File: config.mk
export PLATFORM = ihp-sg13g2
export DESIGN_NAME = pipe_stage_reg
export DESIGN_NICKNAME = d
export VERILOG_FILES = /design/src/rtl/pipe_pkg.sv /design/src/rtl/sat_counter.sv /design/src/rtl/pipe_stage_reg.sv
export SDC_FILE = /design/constraint.sdc
export NUM_CORES = 1
export LEC_CHECK = 0
export BUFFER_PORTS_ARGS = -buffer_cell sg13g2_buf_2
export CORE_AREA = 22 22 166 277
export DETAILED_ROUTE_END_ITERATION = 7
export DIE_AREA = 0 0 188 299
export PLACE_DENSITY = 0.84
export SLEW_MARGIN = 30
export SYNTH_ARGS = -nofsm -noshare
export SYNTH_HDL_FRONTEND = slang
export SYNTH_SLANG_ARGS = --single-unit
File: constraint.sdc
create_clock -name clk_i -period 1.5 [get_ports clk_i]
set_clock_uncertainty 0.1 [all_clocks]
set_input_delay 0.225 -clock clk_i [delete_from_list [all_inputs] [get_ports clk_i]]
set_output_delay 0.225 -clock clk_i [all_outputs]
set_load 0.01 [all_outputs]
File: src/rtl/pipe_pkg.sv
// -----------------------------------------------------------------------------
// pipe_pkg
// Shared types for the elastic inter-stage registers of the pipelined CPU.
//   pipe_state_e : occupancy state of a pipe_stage_reg instance
//   *_t structs  : per-boundary payload bundles. Stage instances pack these
//                  into the opaque data_i bus and unpack data_o. The stage
//                  register never looks inside them.
//   EX_MEM_W     : width of the EX/MEM bundle, the default stage payload.
// -----------------------------------------------------------------------------
package pipe_pkg;

  // EMPTY : nothing held, ready for input
  // FULL  : main register holds a valid word
  // SKID  : main and skid both hold words; upstream is being back-pressured
  typedef enum logic [1:0] {
    PS_EMPTY = 2'd0,
    PS_FULL  = 2'd1,
    PS_SKID  = 2'd2
  } pipe_state_e;

  // IF/ID boundary
  typedef struct packed {
    logic [31:0] instr;
    logic [31:0] pcplus4;
  } if_id_t;

  // ID/EX boundary
  typedef struct packed {
    logic [31:0] rd1;
    logic [31:0] rd2;
    logic [31:0] immext;
    logic [4:0]  rs1;
    logic [4:0]  rs2;
    logic [4:0]  rd;
    logic [31:0] pc;
    logic [31:0] pcplus4;
  } id_ex_t;

  // EX/MEM boundary
  typedef struct packed {
    logic [31:0] aluresult;
    logic [31:0] writedata;
    logic [4:0]  rd;
    logic [31:0] pcplus4;
  } ex_mem_t;

  // MEM/WB boundary
  typedef struct packed {
    logic [31:0] aluresult;
    logic [31:0] readdata;
    logic [4:0]  rd;
    logic [31:0] pcplus4;
  } mem_wb_t;

  localparam int unsigned EX_MEM_W = $bits(ex_mem_t);

endpackage : pipe_pkg

File: src/rtl/sat_counter.sv
// -----------------------------------------------------------------------------
// sat_counter
// Up-counter that sticks at its all-ones value instead of wrapping, so a long
// stall never reads back as a short one.
//   clk_i : clock, rising edge
//   rst_i : asynchronous active-low reset, clears the count
//   inc_i : count this cycle
//   cnt_o : current count, W bits, saturates at 2^W-1
// -----------------------------------------------------------------------------
module sat_counter #(
  parameter int unsigned W = 16
) (
  input  logic         clk_i,
  input  logic         rst_i,
  input  logic         inc_i,
  output logic [W-1:0] cnt_o
);

  logic [W-1:0] r_cnt;
  logic         w_at_max;

  assign w_at_max = (r_cnt == {W{1'b1}});

  always_ff @(posedge clk_i or negedge rst_i) begin
    if (!rst_i) begin
      r_cnt <= '0;
    end else if (inc_i && !w_at_max) begin
      r_cnt <= r_cnt + 1'b1;
    end
  end

  assign cnt_o = r_cnt;

endmodule : sat_counter

File: src/rtl/pipe_stage_reg.sv
// -----------------------------------------------------------------------------
// pipe_stage_reg
// Elastic pipeline stage register with valid/ready handshaking. It carries an
// opaque DATA_W-bit payload, supports a synchronous flush for hazard bubbles,
// and optionally adds a skid entry so that ready_o comes straight from a flop.
//
// Parameters
//   DATA_W       : payload width (default fits the EX/MEM bundle)
//   SKID_EN      : 1 = main + skid entry, registered ready_o
//                  0 = main only, ready_o = !valid_o || ready_i
//   CLR_ON_FLUSH : 1 = payload registers zeroed on flush, 0 = payload kept
//   CNT_W        : stall counter width
//
// Ports
//   clk_i       in   clock, rising edge
//   rst_i       in   asynchronous active-low reset
//   flush_i     in   synchronous flush, overrides every handshake this cycle
//   valid_i     in   upstream word valid
//   ready_o     out  stage accepts; transfer when valid_i && ready_o
//   data_i      in   upstream payload
//   valid_o     out  downstream word valid
//   ready_i     in   downstream accepts; transfer when valid_o && ready_i
//   data_o      out  downstream payload (main register)
//   stall_cnt_o out  saturating count of cycles with valid_o && !ready_i
// -----------------------------------------------------------------------------
module pipe_stage_reg
  import pipe_pkg::*;
#(
  parameter int unsigned DATA_W       = EX_MEM_W,
  parameter bit          SKID_EN      = 1'b1,
  parameter bit          CLR_ON_FLUSH = 1'b1,
  parameter int unsigned CNT_W        = 16
) (
  input  logic              clk_i,
  input  logic              rst_i,
  input  logic              flush_i,
  input  logic              valid_i,
  output logic              ready_o,
  input  logic [DATA_W-1:0] data_i,
  output logic              valid_o,
  input  logic              ready_i,
  output logic [DATA_W-1:0] data_o,
  output logic [CNT_W-1:0]  stall_cnt_o
);

  pipe_state_e       r_state;
  pipe_state_e       w_state_next;
  logic [DATA_W-1:0] r_main;
  logic [DATA_W-1:0] r_skid;

  logic w_main_ld_in;    // main <= data_i
  logic w_main_ld_skid;  // main <= skid (drain skid entry)
  logic w_skid_ld;       // skid <= data_i (capture on stall)
  logic w_clr;           // zero both payload registers
  logic w_stall;

  // ---------------------------------------------------------------------------
  // Next-state and load decode. The FSM only loads from data_i in states where
  // ready_o is high, so acceptance and the loads below always agree.
  // ---------------------------------------------------------------------------
  always_comb begin
    w_state_next   = r_state;
    w_main_ld_in   = 1'b0;
    w_main_ld_skid = 1'b0;
    w_skid_ld      = 1'b0;
    w_clr          = 1'b0;

    unique case (r_state)
      PS_EMPTY: begin
        if (valid_i) begin
          w_main_ld_in = 1'b1;
          w_state_next = PS_FULL;
        end
      end
      PS_FULL: begin
        if (ready_i) begin
          if (valid_i) begin
            // Downstream takes the current word while a new one arrives.
            w_main_ld_in = 1'b1;
          end else begin
            w_state_next = PS_EMPTY;
          end
        end else if (valid_i && SKID_EN) begin
          // ready_o was already high this cycle, so the offered word must be
          // caught somewhere: park it in the skid entry.
          w_skid_ld    = 1'b1;
          w_state_next = PS_SKID;
        end
      end
      PS_SKID: begin
        if (ready_i) begin
          w_main_ld_skid = 1'b1;
          w_state_next   = PS_FULL;
        end
      end
      default: begin
        w_state_next = PS_EMPTY;
      end
    endcase

    // Flush drops the held words and anything offered this cycle.
    if (flush_i) begin
      w_state_next   = PS_EMPTY;
      w_main_ld_in   = 1'b0;
      w_main_ld_skid = 1'b0;
      w_skid_ld      = 1'b0;
      w_clr          = CLR_ON_FLUSH;
    end
  end

  // ---------------------------------------------------------------------------
  // State and payload registers. The skid entry is valid exactly when the
  // state is PS_SKID, so no separate valid flop is kept for it.
  // ---------------------------------------------------------------------------
  always_ff @(posedge clk_i or negedge rst_i) begin
    if (!rst_i) begin
      r_state <= PS_EMPTY;
      r_main  <= '0;
      r_skid  <= '0;
    end else begin
      r_state <= w_state_next;
      if (w_clr) begin
        r_main <= '0;
        r_skid <= '0;
      end else begin
        if (w_main_ld_in) begin
          r_main <= data_i;
        end else if (w_main_ld_skid) begin
          r_main <= r_skid;
        end
        if (w_skid_ld) begin
          r_skid <= data_i;
        end
      end
    end
  end

  assign valid_o = (r_state != PS_EMPTY);
  assign data_o  = r_main;

  // ---------------------------------------------------------------------------
  // Upstream ready.
  // ---------------------------------------------------------------------------
  generate
    if (SKID_EN) begin : g_skid_ready
      // Flopped from the next state so ready_o has no path from ready_i.
      logic r_ready;

      always_ff @(posedge clk_i or negedge rst_i) begin
        if (!rst_i) begin
          r_ready <= 1'b1;
        end else begin
          r_ready <= (w_state_next != PS_SKID);
        end
      end

      assign ready_o = r_ready;
    end else begin : g_comb_ready
      // Without a skid entry the stage can only accept when the main word
      // leaves in the same cycle, which needs ready_i combinationally.
      assign ready_o = !valid_o || ready_i;
    end
  endgenerate

  // ---------------------------------------------------------------------------
  // Stall counter, cleared only by reset (flush leaves it alone).
  // ---------------------------------------------------------------------------
  assign w_stall = valid_o && !ready_i;

  sat_counter #(
    .W (CNT_W)
  ) u_stall_cnt (
    .clk_i (clk_i),
    .rst_i (rst_i),
    .inc_i (w_stall),
    .cnt_o (stall_cnt_o)
  );

endmodule : pipe_stage_reg

==> flow_summary_export.csv, run 1 <==
group,metric,value,unit
outcome,status,"complete, no violations",
clock_tree,cts_tree,"built",
critical_path,crit_family,"buffers and inverters",
power,intPower,12100,uW
global_routing,antenna_found_initial,0,
critical_path,cp_common_cell,"buf_2",
sta,fmax,700,MHz
global_routing,grt_pass1_vias,9610,
synthesis,synth.avg_cell_area,17.9,um2
sta,final.period_utilization,95.2,%
worst_hold_path,hp-class,"in2reg",
floorplan,nWellTaps,0,
power,p_sw_share,17.3,%
synthesis,synth_nets,1225,
clock_tree,cts-root-buf,"buf_8",
floorplan,fp.dieW,188,um
drt,drtIter0Drc,703,
job,max_cap_viol_count,0,
synthesis,synth_compound_area_share,14.4,%
place,dp_hpwl,35.1,mm
clock_tree,htree_levels,2,
power,ir_drop,15.3,mV
sta,fin_worst_hold_slack,0.0174,ns
global_routing,use_metal2,29.8,%
synthesis,synthCells,1119,
floorplan,die-area,56200,um2
sta,fin_ws,0.0719,ns
sta,final.min_clock_period,1.43,ns
drt,drc,0,
critical_path,max_stage_delay,0.21,ns
floorplan,initial_core_util,55.1,%
clock_tree,cts_buffer_depth,3,
global_routing,busiest_layer,"Metal2",
clock_tree,clkLatencyLatePin,0.30,ns
global_routing,grt_start_max_net_pins,9,
sta,rsz0062_at_grt,"no",
drt,vias,9954,
clock_tree,cts_sinks,221,
sta,drv_fanout,0,
final_layout,fill_cells,1603,
synthesis,syn_area,20000,um2
synthesis,synth-xor-area-share,0.363,%
drt,drt_wl_total,46.0,mm
sta,drv_slew,0,
sta,tightestPinTransition,0.305,ns
critical_path,path_class,"reg2reg",
floorplan,die_h,299,um
critical_path,cp_max_fo,8,
final_layout,area_growth,24.8,%
critical_path,cp-start-kind,"register",
global_routing,metal3_usage,13.9,%
synthesis,ys_types,31,
global_routing,grt_usage,10.5,%
critical_path,cp_slowest_cell,"dfrbpq_1",
critical_path,required,1.57,ns
sta,hold_viol_final,0,
floorplan,core,36300,um2
final_layout,final_nets,1648,
power,power_frac_clock,31.6,%
floorplan,io_pins,225,
drt,dr.pass1.iters,4,
power,power.switching,2520,uW
critical_path,crit_arrival,1.50,ns
sta,setup_viol,0,
sta,slew-limit-headroom,87.8,%
place,gp_congestion,0.539,
critical_path,path_buf_inv,4,
synthesis,synth_comb_area_leader,"simple AND/OR/NAND/NOR gates",
critical_path,end_kind,"register",
drt,viasPerCell,6.46,
synthesis,ys_seq_elements,221,
final_layout,n_antenna_cell,0,
critical_path,cp_cell_sequence,"nor2b_1, buf_2, buf_8, buf_2, buf_1, nand3_1, a21oi_1, mux2_1",
power,p_per_area,584,nW/um2
synthesis,ys_warn_count,1,
global_routing,gr-total-overflow,0,
clock_tree,clk_pin_slew,0.03,ns
global_routing,grt_first_pass_wirelength,69.1,mm
drt,wl_per_cell,29.8,um
final_layout,drive_above_1_share,22.3,%
power,pwr-share-seq,58.5,%
power,p_leak,0.913,uW
floorplan,fp-row-count,67,
place,dp_slack,-0.0731,ns
synthesis,synthMuxAreaShare,9.34,%
clock_tree,numCtsBuffers,33,
synthesis,synth_simple_gate_area_share,14.6,%
synthesis,yosysSeqAreaShare,54.1,%
synthesis,synth_ff_type,"dfrbpq_1",
global_routing,grt_use_metal4,0.463,%
power,p_comb_share,9.9,%
place,port_buffers,224,
drt,ant_nets,0,
## logic make-up (layout without fill, tap and decap cells)
group | after synthesis | in the layout
multiplexers | 103 | 103
flip-flops | 221 | 221
XOR/XNOR | 5 | 5
buffers and inverters | 113 | 535
AO/OA/AOI/OAI | 318 | 318
AND/OR/NAND/NOR | 359 | 359
## timing repair
item	in CTS	in global routing
endpoints found under the setup margin	10	16
hold endpoints to repair	44	3
pin swaps	0	0
resized for setup	1	6
hold buffers	44	3
setup buffers	0	3
## cell usage in the layout, fill, tap and decap left out
master / count
xor2_1: 3
mux2_1: 103
nor3_2: 1
a21o_1: 1
nor2b_1: 3
and2_1: 4
nand4_1: 5
buf_4: 8
nand2_1: 213
nor4_1: 1
dfrbpq_1: 221
and4_1: 1
nor2_1: 8
nor2_2: 2
nor2b_2: 2
inv_2: 1
o21ai_1: 102
dlygate4sd3_1: 47
buf_16: 28
xnor2_1: 2
nor4_2: 1
nand2b_1: 5
buf_2: 270
buf_1: 146
nand3b_1: 1
and3_1: 2
a21oi_1: 215
nand3_1: 104
and4_2: 1
nor3_1: 5
inv_1: 5
buf_8: 30
## per-layer routing
| layer | wire length (um) | part of all wire [%] |
|---|---|---|
| Metal3 | 17900 | 39 |
| Metal5 | 3 | 0.0065 |
| Metal4 | 2370 | 5.1 |
| Metal2 | 25800 | 56 |
## cell usage after synthesis, types with 3 or more instances
master    count  area (um2)
dfrbpq_1    221       10800
and2_1        4        36.3
buf_2        52         472
inv_1         5        27.2
buf_8         3        70.8
o21ai_1     102         925
nor2b_1       4        36.3
buf_4        14         203
mux2_1      103        1870
nor3_1        5        45.4
buf_16       10         454
buf_1        28         203
nand2b_1      5        45.4
nand4_1       5        54.4
nor2_1        8        58.1
nand2_1     213        1550
xor2_1        3        43.5
nand3_1     104         943
a21oi_1     215        1950
## final cells by class
type | instances | area (um2) | area share (%)
timing repair buffer | 495 | 4960 | 19.8
multi-input combinational | 785 | 7750 | 31.0
inverter | 6 | 34.5 | 0.138
sequential | 221 | 10800 | 43.3
clock buffer | 34 | 1410 | 5.65
## final timing paths
path                                                    endpoint  cells after the start                    from  slack, ns
worst max-delay path                      data_o[27]$_DFFE_PN0P_                      8    r_state[1]$_DFF_PN0_       0.07
worst min register to register            r_skid[10]$_DFFE_PN0P_                      2  r_skid[10]$_DFFE_PN0P_       0.20
max in group asynchronous                 data_o[47]$_DFFE_PN0P_                      4                   rst_i       0.66
min in group asynchronous       u_stall_cnt.cnt_o[9]$_DFFE_PN0P_                      1                   rst_i       0.11
worst max register to register            data_o[27]$_DFFE_PN0P_                      8    r_state[1]$_DFF_PN0_       0.07
worst min-delay path                       r_skid[8]$_DFFE_PN0P_                      3               data_i[8]       0.02
## sequential cells by signal, summed over array words and instances, names as in the netlist
signal             count
r_state                2
data_o               101
ready_o                1
r_skid               101
u_stall_cnt.cnt_o     16
## power groups by stage
stage               Sequential [uW]  Combinational [uW]  Clock (uW)
floorplan                      8610                 700           0
global placement               8580                1310           0
detailed placement             8590                1350           0
CTS                            8530                1430        4640
global route                   8550                1560        4850
finish                         8530                1440        4610
## metrics by stage
stage	setup TNS, ns	std cells	utilization (%)	area (um2)	power (uW)
2_1_floorplan	0	1119	-	20000	9310
3_3_place_gp	0	1456	62.6	22800	9900
3_5_place_dp	-0.448	1457	62.6	22800	9940
4_1_cts	0	1535	68.5	24900	14600
5_1_grt	0	1541	68.7	25000	15000
6_report	0	1541	68.7	25000	14600
## tightest hold or removal path, stage by stage
cell,delay [ns]
buf_2,0.06
nand2_1,0.03
a21oi_1,0.05
(Power assumes the default switching activity.)
==> inputs of run 2 (changes only) <==
==> constraint.sdc (replaced) <==
create_clock -name clk_i -period 1.5 [get_ports clk_i]
set_clock_uncertainty 0.1 [all_clocks]
set_input_delay 0.3 -clock clk_i [delete_from_list [all_inputs] [get_ports clk_i]]
set_output_delay 0.3 -clock clk_i [all_outputs]
set_load 0.01 [all_outputs]
==> flow_summary_export.csv, run 2 (synthesis gave the netlist of run 1 again) <==
group,metric,value,unit
outcome,status,"complete, no violations",
sta,fin_worst_hold_slack,0.0826,ns
final_layout,drive_above_1_share,26.1,%
global_routing,grt_usage,10.6,%
final_layout,design_area,24800,um2
clock_tree,clkLatencyLatePin,0.30,ns
critical_path,crit_arrival,1.48,ns
clock_tree,postCtsHoldBufs,0,
global_routing,gr-total-overflow,0,
sta,final.min_clock_period,1.40,ns
worst_hold_path,hold_depth,3,
final_layout,n_antenna_cell,0,
drt,viasPerCell,6.45,
place,placedCellCount,1474,
worst_hold_path,hp-class,"in2reg",
power,p_total,14600,uW
floorplan,fp-row-count,67,
critical_path,end_kind,"register",
floorplan,fp.dieW,188,um
critical_path,cp_slowest_cell,"dfrbpq_1",
sta,drv_slew,0,
floorplan,io_pins,225,
clock_tree,cts_buffer_depth,3,
clock_tree,numCtsBuffers,33,
drt,vias,9731,
global_routing,antenna_found_initial,0,
sta,setup_viol,0,
power,p_leak,0.924,uW
critical_path,critical_path_depth,8,
drt,drc,0,
floorplan,core,36300,um2
sta,fmax,715,MHz
place,dp_hpwl,36.0,mm
floorplan,nWellTaps,0,
global_routing,grt_pass1_vias,9601,
power,ir_drop,7.97,mV
global_routing,grt_start_max_net_pins,9,
critical_path,max_stage_delay,0.22,ns
place,port_buffers,224,
clock_tree,cts-root-buf,"buf_8",
sta,rsz0062_at_grt,"no",
global_routing,grt_first_pass_wirelength,69.3,mm
clock_tree,cts_sinks,221,
final_layout,mostFrequentLayoutCells,"buf_2 (280), dfrbpq_1 (221), a21oi_1 (215)",
sta,final.period_utilization,93.2,%
sta,slew-limit-headroom,89.0,%
final_layout,fin_cells,1508,
drt,drt_wl_total,45.4,mm
critical_path,rr_worst_depth,8,
clock_tree,htree_levels,2,
sta,drv_fanout,0,
drt,wirelength_metal2,25.4,mm
final_layout,final_nets,1615,
drt,drtIter0Drc,755,
critical_path,cp_max_fo,8,
sta,tightestPinTransition,0.277,ns
clock_tree,cts_tree,"built",
drt,route.metal4.wl,2.43,mm
sta,fin_setup_tns,0,ns
sta,hold_viol_final,0,
floorplan,initial_core_util,55.1,%
job,max_cap_viol_count,0,
drt,wl_per_cell,30.1,um
final_layout,area_growth,24.1,%
critical_path,required,1.58,ns
place,gp_congestion,0.546,
power,p_per_area,589,nW/um2
drt,dr.pass1.iters,5,
critical_path,cp-start-kind,"register",
drt,routed-wl-metal3,17.6,mm
floorplan,die_h,299,um
final_layout,final_common_cell,"buf_2",
critical_path,crit_family,"buffers and inverters",
critical_path,path_buf_inv,4,
clock_tree,clk_pin_slew,0.03,ns
critical_path,cp_cell_sequence,"nand2b_1, buf_8, buf_8, buf_1, buf_1, nand3_1, a21oi_1, mux2_1",
critical_path,path_class,"reg2reg",
floorplan,die-area,56200,um2
place,dpl_cell_area,23400,um2
drt,ant_nets,0,
run 2: cell types whose count changed in the layout (fill, tap and decap cells not counted), sizes merged:
| cell | before | now |
|---|---|---|
| dlygate4sd3 | 47 | 0 |
| buf | 482 | 496 |
run 2: area by class of cell:
cell class                 instances  area, um2
timing repair buffer             462       4810
sequential                       221      10800
multi-input combinational        785       7750
clock buffer                      34       1410
fill                            1588      11500
inverter                           6       34.5
run 2: repair_timing:
| action | in CTS | in global routing |
|---|---|---|
| endpoints found under the hold margin | 0 | 0 |
| resized for setup | 1 | 7 |
| pin swaps | 0 | 1 |
| setup buffers | 0 | 0 |
| setup endpoints to repair | 2 | 19 |
run 2: through the flow:
step,util (%),setup WS (ns)
final,68.3,0.101
after global routing,68.3,0.0291
after CTS,68.3,0.0330
after detailed placement,64.4,-0.0787
after global placement,64.3,0.0105
after floorplan,-,0.251
run 2: worst reg2reg max path: stages, from the launching register on:
cell      delay, ns
dfrbpq_1       0.22
nand2b_1       0.16
buf_8          0.14
buf_8          0.07
buf_1          0.17
buf_1          0.11
nand3_1        0.09
a21oi_1        0.10
mux2_1         0.12
run 2: metal layers:
layer	track usage, %	share of wire (%)	vias to the layer above
Metal5	0	0.011	-
Metal3	14.1	39	397
Metal1	-	-	4841
Metal2	29.5	56	4487
Metal4	0.655	5.4	6
run 2: path summary, 6_finish.rpt:
kind,start,endpoint,slack (ns)
min in group asynchronous,rst_i,u_stall_cnt.cnt_o[9]$_DFFE_PN0P_,0.17
worst min-delay path,data_i[64],r_skid[64]$_DFFE_PN0P_,0.08
worst max register to register,r_state[0]$_DFF_PN0_,data_o[65]$_DFFE_PN0P_,0.10
worst max-delay path,r_state[0]$_DFF_PN0_,data_o[65]$_DFFE_PN0P_,0.10
max in group asynchronous,rst_i,r_skid[71]$_DFFE_PN0P_,0.64
worst min register to register,r_skid[12]$_DFFE_PN0P_,r_skid[12]$_DFFE_PN0P_,0.20
run 2: power breakdown:
part           internal (uW)  switching, uW  total [uW]
combinational            699            741        1440
sequential              8390            145        8530
clock                   2990           1650        4640
total                  12100           2540       14600
